<file path="src/rtl/ser_pkg.sv">
// ser_pkg: shared state type, widths and defaults for serial_feed.
// SER_PARITY_EN adds the PAR state to ser_state_t.
package ser_pkg;

  localparam int   DEF_WIDTH      = 8;
  localparam logic DEF_IDLE_LEVEL = 1'b1;

  function automatic int cnt_w(input int w);
    return $clog2(w + 2);
  endfunction

  localparam int DEF_CNT_W = cnt_w(DEF_WIDTH);

  typedef enum logic [1:0] {
    IDLE,
    SHIFT
`ifdef SER_PARITY_EN
    ,
    PAR
`endif
  } ser_state_t;

endpackage

</file>
<file path="src/rtl/serial_feed_if.sv">
// serial_feed_if: parallel word valid/ready handshake into serial_feed.
// master drives din/din_valid, slave returns din_ready.
interface serial_feed_if
  import ser_pkg::*;
#(
  parameter int WIDTH = DEF_WIDTH
);

  logic [WIDTH-1:0] din;
  logic             din_valid;
  logic             din_ready;

  modport master (
    output din,
    output din_valid,
    input  din_ready
  );

  modport slave (
    input  din,
    input  din_valid,
    output din_ready
  );

endinterface

</file>
<file path="src/rtl/ser_hold_reg.sv">
// ser_hold_reg: one-word skid buffer ahead of the shifter.
// din_ready depends only on the registered full flag.
module ser_hold_reg
  import ser_pkg::*;
#(
  parameter int WIDTH = DEF_WIDTH
) (
  input  logic             clk,
  input  logic             rst,
  input  logic [WIDTH-1:0] din,
  input  logic             din_valid,
  output logic             din_ready,
  input  logic             load,
  output logic [WIDTH-1:0] hold,
  output logic             full
);

  logic accept;

  assign din_ready = ~full;
  assign accept    = din_valid & ~full;

  // accept needs ~full and load needs full, so they never coincide
  always_ff @(posedge clk or negedge rst) begin
    if (!rst) begin
      full <= 1'b0;
      hold <= '0;
    end else if (accept) begin
      full <= 1'b1;
      hold <= din;
    end else if (load) begin
      full <= 1'b0;
    end
  end

endmodule

</file>
<file path="src/rtl/serial_feed.sv">
// serial_feed: MSB-first parallel-to-serial feeder for the detector.
// SER_PARITY_EN appends an even-parity bit after each word.
module serial_feed
  import ser_pkg::*;
#(
  parameter int   WIDTH      = DEF_WIDTH,
  parameter logic IDLE_LEVEL = DEF_IDLE_LEVEL
) (
  input  logic           clk,
  input  logic           rst,
  serial_feed_if.slave   bus,
  output logic           x,
  output logic           x_valid,
  output logic           frame_start,
  output logic           busy
);

  localparam int            CW   = cnt_w(WIDTH);
  localparam logic [CW-1:0] LAST = CW'(WIDTH - 1);

  ser_state_t       state, state_d;
  logic [WIDTH-1:0] sreg, sreg_d, hold;
  logic [CW-1:0]    cnt, cnt_d;
  logic             hold_full, load;
  logic             x_d, xv_d, fs_d;
`ifdef SER_PARITY_EN
  logic             par, par_d;
`endif

  ser_hold_reg #(
    .WIDTH(WIDTH)
  ) u_hold (
    .clk       (clk),
    .rst       (rst),
    .din       (bus.din),
    .din_valid (bus.din_valid),
    .din_ready (bus.din_ready),
    .load      (load),
    .hold      (hold),
    .full      (hold_full)
  );

  assign busy = hold_full | (state != IDLE);

  always_comb begin
    state_d = state;
    sreg_d  = sreg;
    cnt_d   = cnt;
    load    = 1'b0;
    x_d     = IDLE_LEVEL;
    xv_d    = 1'b0;
    fs_d    = 1'b0;
`ifdef SER_PARITY_EN
    par_d   = par;
`endif
    unique case (state)
      IDLE: begin
        if (hold_full) begin
          load    = 1'b1;
          state_d = SHIFT;
        end
      end
      SHIFT: begin
        x_d    = sreg[WIDTH-1];
        xv_d   = 1'b1;
        fs_d   = (cnt == '0);
        sreg_d = sreg << 1;
        cnt_d  = cnt + 1'b1;
        if (cnt == LAST) begin
`ifdef SER_PARITY_EN
          state_d = PAR;
`else
          if (hold_full) load = 1'b1;
          else state_d = IDLE;
`endif
        end
      end
`ifdef SER_PARITY_EN
      PAR: begin
        x_d  = par;
        xv_d = 1'b1;
        if (hold_full) begin
          load    = 1'b1;
          state_d = SHIFT;
        end else begin
          state_d = IDLE;
        end
      end
`endif
      default: state_d = IDLE;
    endcase
    // a reload always restarts the word, whichever state triggered it
    if (load) begin
      sreg_d = hold;
      cnt_d  = '0;
`ifdef SER_PARITY_EN
      par_d  = ^hold;
`endif
    end
  end

  always_ff @(posedge clk or negedge rst) begin
    if (!rst) begin
      state       <= IDLE;
      sreg        <= '0;
      cnt         <= '0;
      x           <= IDLE_LEVEL;
      x_valid     <= 1'b0;
      frame_start <= 1'b0;
`ifdef SER_PARITY_EN
      par         <= 1'b0;
`endif
    end else begin
      state       <= state_d;
      sreg        <= sreg_d;
      cnt         <= cnt_d;
      x           <= x_d;
      x_valid     <= xv_d;
      frame_start <= fs_d;
`ifdef SER_PARITY_EN
      par         <= par_d;
`endif
    end
  end

endmodule

</file>
<file path="src/flat_wrapper.sv">
// flat-port wrapper written by rule: the top's interface ports become plain ports
module serial_feed_flat import ser_pkg::*;
#(
  parameter int   WIDTH      = DEF_WIDTH,
  parameter logic IDLE_LEVEL = DEF_IDLE_LEVEL
)
  (clk, rst, x, x_valid, frame_start, busy, bus_din, bus_din_valid, bus_din_ready);
  serial_feed_if #(.WIDTH(WIDTH)) bus_i ();
  input  logic clk;
  input  logic rst;
  output logic x;
  output logic x_valid;
  output logic frame_start;
  output logic busy;
  input wire logic [$bits(bus_i.din)-1:0] bus_din;
  input wire logic [$bits(bus_i.din_valid)-1:0] bus_din_valid;
  output wire logic [$bits(bus_i.din_ready)-1:0] bus_din_ready;
  assign bus_i.din = bus_din;
  assign bus_i.din_valid = bus_din_valid;
  assign bus_din_ready = bus_i.din_ready;
  serial_feed #(.WIDTH(WIDTH), .IDLE_LEVEL(IDLE_LEVEL)) u_core (.clk(clk), .rst(rst), .bus(bus_i), .x(x), .x_valid(x_valid), .frame_start(frame_start), .busy(busy));
endmodule
</file>
<file path="config.mk">
export PLATFORM = ihp-sg13g2
export DESIGN_NAME = serial_feed_flat
export DESIGN_NICKNAME = d
export VERILOG_FILES = /design/src/rtl/ser_pkg.sv /design/src/rtl/serial_feed_if.sv /design/src/rtl/ser_hold_reg.sv /design/src/rtl/serial_feed.sv /design/src/flat_wrapper.sv
export SDC_FILE = /design/constraint.sdc
export NUM_CORES = 1
export LEC_CHECK = 0
export ABC_CLOCK_PERIOD_IN_PS = 1100
export BUFFER_PORTS_ARGS = -buffer_cell sg13g2_buf_2
export CORE_MARGIN = 25
export CORE_UTILIZATION = 55
export CTS_CLUSTER_DIAMETER = 30
export DETAILED_ROUTE_END_ITERATION = 16
export PLACE_DENSITY_LB_ADDON = 0.2
export SYNTH_ARGS = -nofsm -noshare
export SYNTH_HDL_FRONTEND = slang
export SYNTH_HIERARCHICAL = 1
export SYNTH_SLANG_ARGS = --single-unit
</file>
<file path="constraint.sdc">
create_clock -name clk -period 1.1 [get_ports clk]
set_input_delay 0.22 -clock clk [delete_from_list [all_inputs] [get_ports clk]]
set_output_delay 0.22 -clock clk [all_outputs]
set_load 0.02 [all_outputs]
</file>
==> results.yml, run 1 <==
sta:
  fraction_of_the_cycle_the_final_worst_path_needs: 0.897
  tightest_slew_ns: 0.186
  timing_max_transition_violations_final: 0
  setup_repair_after_global_routing_missed_its_margin: "no"
  fin_tns_setup_ns: 0
  report.final.hold_viol_count: 0
  hold_ws_ns: 0.197
  finalWorstPathRequiredPeriod_ns: 0.987
  maxClockFrequency_mhz: 1010
  worst_clock_skew_ns: 0.00659
  timing.final.setup_violations: 0
  fanout_violations: 0
  worst_slew_slack_as_a_fraction_of_its_limit: 0.926
yosys:
  synth_comb_area_leader: "simple AND/OR/NAND/NOR gates"
  synth.ff_latch_count: 25
  synth_area_um2: 2180
  yosysWarningCount: 5
  synthSimpleGateAreaFrac: 0.163
  synthCells: 111
  synth_area_per_cell_um2: 19.6
  synth_compound_gate_area_share: 0.0916
  post_synth_num_cell_types: 22
  syn-num-nets: 122
  synth-seq-area-share: 0.562
  yosys-mux-area-fraction: 0.133
  synth_xor_xnor_area_share: 0
global_routing:
  largest_net_degree_at_the_start_of_global_routing: 9
  grt.total_usage: 0.0436
  metal3_track_usage_gr: 0.0630
  grt_pass1_wl_um: 5940
  metal4_usage: 0
  grt-ovfl-total: 0
  grt_pass1_vias: 916
  grt_antenna_before_repair: 0
  busiest_layer: "Metal2"
  globalRoutemetal2Util: 0.118
final_layout:
  syn_to_final_growth_pct: 9.99
  multi_input_area_um2: 846
  post_route_cells_drive_above_1_share: 0.193
  num_antenna_cells: 0
  layout.core_utilization: 0.635
  fillCellCount: 200
  fin_nets: 150
  ff_latch_area_um2: 1230
route:
  avgRoutedWirePerCell_um: 26.1
  drt_first_iter_violations: 76
  drc_errors: 0
  drt-vias-per-instance: 6.09
  antenna_left: 0
  pre_antenna_drt_iters: 4
  vias: 853
  route.final.wire_length_um: 3660
die:
  n_tap_cell: 0
  chipWidth_um: 113
  design.portCount: 16
  area_of_the_placeable_core_um2: 3770
  rows: 16
  chipHeight_um: 113
  initial_core_util: 0.577
  fp.dieArea_um2: 12800
worst_setup_path:
  launching_element_type_of_the_critical_path: "register"
  worst-path-max-fanout: 8
  r2r_end: "u_core/sreg[5]$_DFFE_PN0P_"
  crit-reg2reg-launch: "u_core/cnt[0]$_DFFE_PN0P_"
  crit_top_cell: "buf_2"
  timing_worst_setup_path_type: "reg -> out"
  critical_path.startpoint: "u_core/u_hold/full$_DFFE_PN0P_"
  timing.critical_path.required_ns: 0.88
  cp_cell_sequence: "buf_2, inv_1, buf_2"
  ff2ff_path_depth: 4
  timing.critical_path.arrival_ns: 0.77
  endpoint_kind: "output pin"
  slowest_delay_ns: 0.26
  timing.reg2reg.setup_slack_ns: 0.13
  critical-path-slowest-cell: "dfrbpq_2"
placed_design:
  hpwlAfterDp_um: 2760
  placement.io_buffers: 15
  gpl.final_weighted_congestion: 0.478
power:
  p_total_mw: 3.06
  powerDensity_nw_per_um2: 1280
  total_leakage_power_nw: 97.6
  worst_ir_drop_vdd_uv: 7500
clock_network:
  cts_max_path_buffers: 2
  clock_tree_from_tritoncts: "done"
  clock-root-buffer: "buf_2"
  clock_pin_transition_on_the_worst_setup_and_hold_timing_paths_ns: 0.07
  cts.htree.levels: 2
  cts-buffers-inserted: 5
  clkSinkCount: 25
  worst_skew_pair.late_latency_ns: 0.21
min_path:
  worst_hold_path_type: "in -> reg"
  hp-start: "bus_din[4]"
  timing.hold.worst_path_depth: 2
  min_to: "u_core/u_hold/hold[4]$_DFFE_PN0P_"
run_status:
  status: "finished clean"
flow_run:
  maxcap_violations: 0
[critical path: cells and delay by family, from the launching register on]
kind                   cells  cell delay, ns
buffers and inverters      3            0.31
DFF                        1            0.26
[sequential cells by signal (all words and copies together), names as in the netlist]
register,cells
u_core/cnt,4
u_core/frame_start,1
u_core/sreg,8
u_core/state,1
u_core/u_hold/full,1
u_core/u_hold/hold,8
u_core/x,1
u_core/x_valid,1
[cell usage after synthesis]
master | number | area [um^2]
inv_1 | 6 | 32.7
or2_1 | 1 | 9.07
nor2b_2 | 1 | 12.7
nand3b_1 | 1 | 12.7
buf_4 | 2 | 29.0
mux2_1 | 16 | 290
a21oi_1 | 3 | 27.2
buf_8 | 1 | 23.6
a221oi_1 | 7 | 102
nor2_2 | 1 | 10.9
dfrbpq_1 | 25 | 1220
nor2b_1 | 11 | 99.8
o21ai_1 | 5 | 45.4
nand3_1 | 2 | 18.1
nor2_1 | 15 | 109
nand2b_1 | 5 | 45.4
and3_1 | 1 | 12.7
nand2_1 | 2 | 14.5
nor4_1 | 1 | 10.9
buf_1 | 2 | 14.5
buf_2 | 1 | 9.07
a21o_1 | 2 | 25.4
[routing by layer]
layer	routed length (um)	vias to the layer above
Metal1	-	456
Metal2	2130	378
Metal3	1470	19
Metal4	55	0
Metal5	0	-
[power by group]
part | internal, mW | switching (mW) | total, mW
Combinational | 0.459 | 0.384 | 0.842
Clock | 0.0995 | 0.187 | 0.287
Sequential | 1.74 | 0.193 | 1.93
[stage by stage]
step / worst slack [ns] / cell area [um^2] / instances
CTS: 0.0297 / 2400 / 140
floorplan: 0.295 / 2180 / 111
detailed placement: 0.144 / 2330 / 132
global placement: 0.178 / 2330 / 132
global route: 0.0318 / 2400 / 140
finish: 0.113 / 2400 / 140
[how the worst max path moves through the flow]
stage                                 end  slack [ns]  depth (start not counted)
2_1_floorplan  u_core/sreg[1]$_DFFE_PN0P_        0.30                          4
3_3_place_gp   u_core/sreg[6]$_DFFE_PN0P_        0.18                          4
3_5_place_dp   u_core/sreg[1]$_DFFE_PN0P_        0.14                          4
4_1_cts                     bus_din_ready        0.03                          3
5_1_grt                              busy        0.03                          3
6_report                    bus_din_ready        0.11                          3
[logic make-up (layout without fill, tap and decap cells)]
kind of cell	after synthesis	in the layout
flip-flops	25	25
AO/OA/AOI/OAI	17	17
buffers and inverters	12	41
AND/OR/NAND/NOR	41	41
multiplexers	16	16
[area by class of cell]
class | count | share of cell area
Sequential cell | 25 | 0.512
Multi-Input combinational cell | 74 | 0.353
Timing Repair Buffer | 27 | 0.0961
Clock buffer | 5 | 0.0189
Inverter | 6 | 0.0136
Clock inverter | 3 | 0.00681
[placed cells by master (no fill, tap or decap), drive strengths merged]
cell type  Yosys  layout
a221oi         7       7
nand3          2       2
inv            6       9
nor2b         12      12
a21oi          3       3
nand2          2       2
nor2          16      16
nand2b         5       5
dfrbpq        25      25
a21o           2       2
nand3b         1       1
o21ai          5       5
or2            1       1
buf            6      32
nor4           1       1
and3           1       1
mux2          16      16
[timing repair]
item                                   in CTS  in global routing
hold buffers                                0                  0
setup buffers                               0                  0
gates resized for setup                     1                  1
gates cloned                                0                  0
setup endpoints to repair                   1                  2
endpoints found under the hold margin       0                  0
(Power assumes the default switching activity.)
==> run 2: changes to the inputs <==
--- a/config.mk
+++ b/config.mk
@@ -7,9 +7,10 @@
 export LEC_CHECK = 0
 export ABC_CLOCK_PERIOD_IN_PS = 1100
 export BUFFER_PORTS_ARGS = -buffer_cell sg13g2_buf_2
-export CORE_MARGIN = 25
+export CORE_MARGIN = 24
 export CORE_UTILIZATION = 55
-export CTS_CLUSTER_DIAMETER = 30
+export CTS_CLUSTER_DIAMETER = 100
+export CTS_CLUSTER_SIZE = 8
 export DETAILED_ROUTE_END_ITERATION = 16
 export PLACE_DENSITY_LB_ADDON = 0.2
 export SYNTH_ARGS = -nofsm -noshare
==> run 2 against run 1 <==
Effect of this change: combinational power down 2.7%; maximum frequency down 2.5%; sequential power about the same; die area down 3.5%; non-clock buffer count down 1; sequential cell count unchanged; wire length down 10%.
==> results.yml, run 2 (same netlist as run 1, synthesis figures left out) <==
run_status:
  status: "finished clean"
die:
  n_tap_cell: 0
  design.portCount: 16
  rows: 16
  fp.dieArea_um2: 12300
  chipWidth_um: 111
  chipHeight_um: 111
  area_of_the_placeable_core_um2: 3800
  initial_core_util: 0.573
route:
  antenna_left: 0
  vias: 828
  drt_first_iter_violations: 55
  metal2Wirelength_um: 1860
  route.final.wire_length_um: 3280
  pre_antenna_drt_iters: 4
  drc_errors: 0
  wire_length_on_metal3_um: 1410
  drt-vias-per-instance: 5.96
  avgRoutedWirePerCell_um: 23.6
  metal4_length_um: 8
sta:
  finalWorstPathRequiredPeriod_ns: 1.01
  timing.final.setup_violations: 0
  report.final.hold_viol_count: 0
  fin_tns_setup_ns: 0
  timing_max_transition_violations_final: 0
  fraction_of_the_cycle_the_final_worst_path_needs: 0.920
  fanout_violations: 0
  maxClockFrequency_mhz: 988
  worst_clock_skew_ns: 0.00288
  tightest_slew_ns: 0.229
  worst_slew_slack_as_a_fraction_of_its_limit: 0.909
  setup_repair_after_global_routing_missed_its_margin: "no"
clock_network:
  cts-buffers-inserted: 5
  clock_pin_transition_on_the_worst_setup_and_hold_timing_paths_ns: 0.07
  clkSinkCount: 25
  clock_tree_from_tritoncts: "done"
  hold_buffers: 0
  clock-root-buffer: "buf_2"
  post_cts_resize_count: 0
  worst_skew_pair.late_latency_ns: 0.20
  cts.htree.levels: 2
  cts_max_path_buffers: 2
  postCtsSetupBuffers: 0
worst_setup_path:
  critical_path.startpoint: "u_core/u_hold/full$_DFFE_PN0P_"
  timing.critical_path.required_ns: 0.88
  critical_path.endpoint: "bus_din_ready"
  timing_worst_setup_path_type: "reg -> out"
  critical-path-slowest-cell: "dfrbpq_1"
  ff2ff_path_depth: 4
  r2r_end: "u_core/sreg[1]$_DFFE_PN0P_"
  cp_cell_sequence: "buf_1, inv_1, buf_2"
  slowest_delay_ns: 0.26
  timing.reg2reg.setup_slack_ns: 0.13
  endpoint_kind: "output pin"
  worst-path-max-fanout: 6
  timing.critical_path.arrival_ns: 0.79
  crit-reg2reg-launch: "u_core/cnt[0]$_DFFE_PN0P_"
  launching_element_type_of_the_critical_path: "register"
global_routing:
  grt-ovfl-total: 0
  grt_antenna_before_repair: 0
  grt_pass1_wl_um: 5520
  grt_pass1_vias: 918
  grt.total_usage: 0.0412
  largest_net_degree_at_the_start_of_global_routing: 9
power:
  p_total_mw: 3.03
  powerDensity_nw_per_um2: 1270
  total_leakage_power_nw: 98.9
  worst_ir_drop_vdd_uv: 6120
final_layout:
  num_antenna_cells: 0
  layout_common_cells: "25 x dfrbpq_1, 23 x buf_2, 16 x mux2_1"
  post_route_cells_drive_above_1_share: 0.180
  fin_nets: 149
  top_regs: "u_core/sreg: 8 flops, u_core/u_hold/hold: 8 flops, u_core/cnt: 4 flops"
  most_common_cell_after_layout_fill_and_taps_aside: "dfrbpq_1"
  syn_to_final_growth_pct: 9.49
flow_run:
  maxcap_violations: 0
placed_design:
  hpwlAfterDp_um: 2520
  placement.io_buffers: 15
  gpl.final_weighted_congestion: 0.478
min_path:
  worst_hold_path_type: "in -> reg"
[run 2: worst min-delay path by stage]
stage                                start                                end  cells after the start
5_1_grt                         bus_din[6]  u_core/u_hold/hold[6]$_DFFE_PN0P_                      2
3_3_place_gp    u_core/sreg[7]$_DFFE_PN0P_                 u_core/x$_DFF_PN1_                      1
6_report                        bus_din[6]  u_core/u_hold/hold[6]$_DFFE_PN0P_                      2
4_1_cts                         bus_din[6]  u_core/u_hold/hold[6]$_DFFE_PN0P_                      2
2_1_floorplan  u_core/state[0]$_DFFE_PN0P_           u_core/x_valid$_DFF_PN0_                      0
3_5_place_dp    u_core/sreg[7]$_DFFE_PN0P_                 u_core/x$_DFF_PN1_                      1
[run 2: metrics by stage]
step,hold WS [ns],std cells,utilization,cell area [um^2],setup WS (ns)
after detailed placement,0.246,131,0.611,2320,0.135
after floorplan,0.192,111,-,2180,0.295
after CTS,0.191,139,0.627,2380,0.0694
after global placement,0.230,131,0.611,2320,0.195
after global routing,0.172,139,0.627,2390,0.00393
final,0.196,139,0.627,2390,0.0878
[run 2: final cells by class]
class / count / area [um^2]
Multi-Input combinational cell: 74 / 846
Timing Repair Buffer: 26 / 221
Fill cell: 198 / 1420
Clock buffer: 5 / 45.4
Inverter: 6 / 32.7
Sequential cell: 25 / 1220
Clock inverter: 3 / 16.3
[run 2: where the power goes]
part | internal, mW | switching (mW)
sequential | 1.73 | 0.183
combinational | 0.456 | 0.363
clock | 0.0996 | 0.190
[run 2: critical path: cells and delay by family, from the launching register on]
| kind | cells | cell delay (ns) |
|---|---|---|
| DFF | 1 | 0.26 |
| buffers and inverters | 3 | 0.33 |
[run 2: per-layer routing]
| layer | share of wire | track usage | vias up |
|---|---|---|---|
| Metal3 | 0.43 | 0.0669 | 4 |
| Metal1 | - | - | 456 |
| Metal4 | 0.0024 | 0 | 0 |
| Metal5 | 0 | 0 | - |
| Metal2 | 0.57 | 0.102 | 368 |
==> run 3: changes to the inputs <==
--- a/config.mk
+++ b/config.mk
@@ -5,7 +5,7 @@
 export SDC_FILE = /design/constraint.sdc
 export NUM_CORES = 1
 export LEC_CHECK = 0
-export ABC_CLOCK_PERIOD_IN_PS = 1100
+export ABC_CLOCK_PERIOD_IN_PS = 1200
 export BUFFER_PORTS_ARGS = -buffer_cell sg13g2_buf_2
 export CORE_MARGIN = 24
 export CORE_UTILIZATION = 55
==> constraint.sdc (replaced) <==
create_clock -name clk -period 1.2 [get_ports clk]
set_input_delay 0.24 -clock clk [delete_from_list [all_inputs] [get_ports clk]]
set_output_delay 0.24 -clock clk [all_outputs]
set_load 0.02 [all_outputs]
==> run 3 against run 2 <==
Effect of this change: non-clock buffer count stayed put; register-to-register slack better by 0.06 ns; largest power group unchanged; count of clock-buffer cells in the layout stayed put; clock power is 7.6% lower; critical path type unchanged; critical endpoint unchanged; die area stayed put; via count is 3.5% higher; sequential cell count stayed put.
==> results.yml, run 3 (same netlist as run 1, synthesis figures left out) <==
clock_network:
  worst_skew_pair.late_latency_ns: 0.21
  cts.htree.levels: 2
  post_cts_resize_count: 0
  cts_max_path_buffers: 2
  clock-root-buffer: "buf_2"
  cts-buffers-inserted: 5
  hold_buffers: 0
  clock_pin_transition_on_the_worst_setup_and_hold_timing_paths_ns: 0.08
  postCtsSetupBuffers: 0
  clock_tree_from_tritoncts: "done"
  clkSinkCount: 25
route:
  wire_length_on_metal3_um: 1400
  drt-vias-per-instance: 6.17
  drt_first_iter_violations: 44
  metal4_length_um: 81
  pre_antenna_drt_iters: 4
  metal2Wirelength_um: 1880
  drc_errors: 0
  avgRoutedWirePerCell_um: 24.2
  antenna_left: 0
  route.final.wire_length_um: 3360
  vias: 857
  highest-signal-layer: "Metal4"
min_path:
  min_to: "u_core/u_hold/hold[4]$_DFFE_PN0P_"
  hp-start: "bus_din[4]"
  timing.hold.worst_path_depth: 2
  worst_hold_path_type: "in -> reg"
power:
  powerDensity_nw_per_um2: 1170
  total_leakage_power_nw: 99.6
  worst_ir_drop_vdd_uv: 8490
  p_total_mw: 2.78
final_layout:
  top_regs: "u_core/sreg: 8 flops, u_core/u_hold/hold: 8 flops, u_core/cnt: 4 flops"
  post_layout_nonfiller_instances: 139
  syn_to_final_growth_pct: 9.33
  post_route_cells_drive_above_1_share: 0.165
  layout.core_utilization: 0.626
  num_antenna_cells: 0
  fin_nets: 149
  most_common_cell_after_layout_fill_and_taps_aside: "dfrbpq_1"
  layout_common_cells: "25 x dfrbpq_1, 21 x buf_2, 16 x mux2_1"
sta:
  fin_tns_setup_ns: 0
  maxClockFrequency_mhz: 929
  fanout_violations: 0
  worst_clock_skew_ns: 0.00918
  postLayoutSetupSlackWorst_ns: 0.123
  report.final.hold_viol_count: 0
  setup_repair_after_global_routing_missed_its_margin: "no"
  finalWorstPathRequiredPeriod_ns: 1.08
  worst_slew_slack_as_a_fraction_of_its_limit: 0.912
  timing_max_transition_violations_final: 0
  timing.final.setup_violations: 0
  tightest_slew_ns: 0.222
  fraction_of_the_cycle_the_final_worst_path_needs: 0.897
die:
  design.portCount: 16
  chipHeight_um: 111
  chipWidth_um: 111
  initial_core_util: 0.573
  area_of_the_placeable_core_um2: 3800
  rows: 16
  fp.dieArea_um2: 12300
  n_tap_cell: 0
flow_run:
  maxcap_violations: 0
placed_design:
  gpl.final_weighted_congestion: 0.478
  preCtsSetupSlack_ns: 0.219
  placement.io_buffers: 15
  dp.cells: 131
  hpwlAfterDp_um: 2560
global_routing:
  grt_pass1_wl_um: 5630
  grt-ovfl-total: 0
  grt_antenna_before_repair: 0
  grt.total_usage: 0.0425
  largest_net_degree_at_the_start_of_global_routing: 9
  grt_pass1_vias: 890
run_status:
  status: "finished clean"
worst_setup_path:
  crit-reg2reg-launch: "u_core/cnt[0]$_DFFE_PN0P_"
  critical_path.startpoint: "u_core/u_hold/full$_DFFE_PN0P_"
  launching_element_type_of_the_critical_path: "register"
  timing.critical_path.arrival_ns: 0.84
  timing_worst_setup_path_type: "reg -> out"
  worst-path-max-fanout: 7
  endpoint_kind: "output pin"
  ff2ff_path_depth: 4
  timing.critical_path.required_ns: 0.96
  timing.reg2reg.setup_slack_ns: 0.19
  r2r_end: "u_core/sreg[2]$_DFFE_PN0P_"
[run 3: changes by cell type in the layout (fill, tap and decap cells not counted)]
cell   delta
buf_2     -2
buf_1     +2
[run 3: area by class of cell]
class | count | area, um^2
fillers | 204 | 1420
flip-flops and latches | 25 | 1220
multi-input cells | 74 | 846
repair buffers | 26 | 218
clock buffers | 5 | 45.4
inverters | 6 | 32.7
clock inverters | 3 | 16.3
[run 3: per-stage QoR]
stage | hold WS (ns) | area [um^2]
after global routing | 0.182 | 2380
after floorplan | 0.192 | 2180
final | 0.212 | 2380
after global placement | 0.235 | 2320
after CTS | 0.206 | 2380
after detailed placement | 0.244 | 2320
[run 3: worst max-delay path by stage]
stage / cells after the start / endpoint / slack, ns
3_3_place_gp: 4 / u_core/sreg[2]$_DFFE_PN0P_ / 0.30
6_report: 3 / bus_din_ready / 0.12
4_1_cts: 3 / bus_din_ready / 0.11
3_5_place_dp: 4 / u_core/sreg[2]$_DFFE_PN0P_ / 0.22
2_1_floorplan: 4 / u_core/sreg[1]$_DFFE_PN0P_ / 0.40
5_1_grt: 3 / bus_din_ready / 0.05
[run 3: layer usage]
layer / GRT usage / up-vias
Metal1: - / 453
Metal2: 0.115 / 383
Metal3: 0.0605 / 21
Metal4: 0.00155 / 0
Metal5: 0 / -
[run 3: where the power goes]
group          switching [mW]  total (mW)  internal, mW
Sequential              0.172        1.76          1.59
Combinational           0.334       0.748         0.414
Clock                   0.177       0.268        0.0913
[run 3: worst max-delay path: stages, from the launching register on]
cell      delay (ns)
dfrbpq_1        0.29
buf_1           0.19
inv_1           0.05
buf_2           0.10
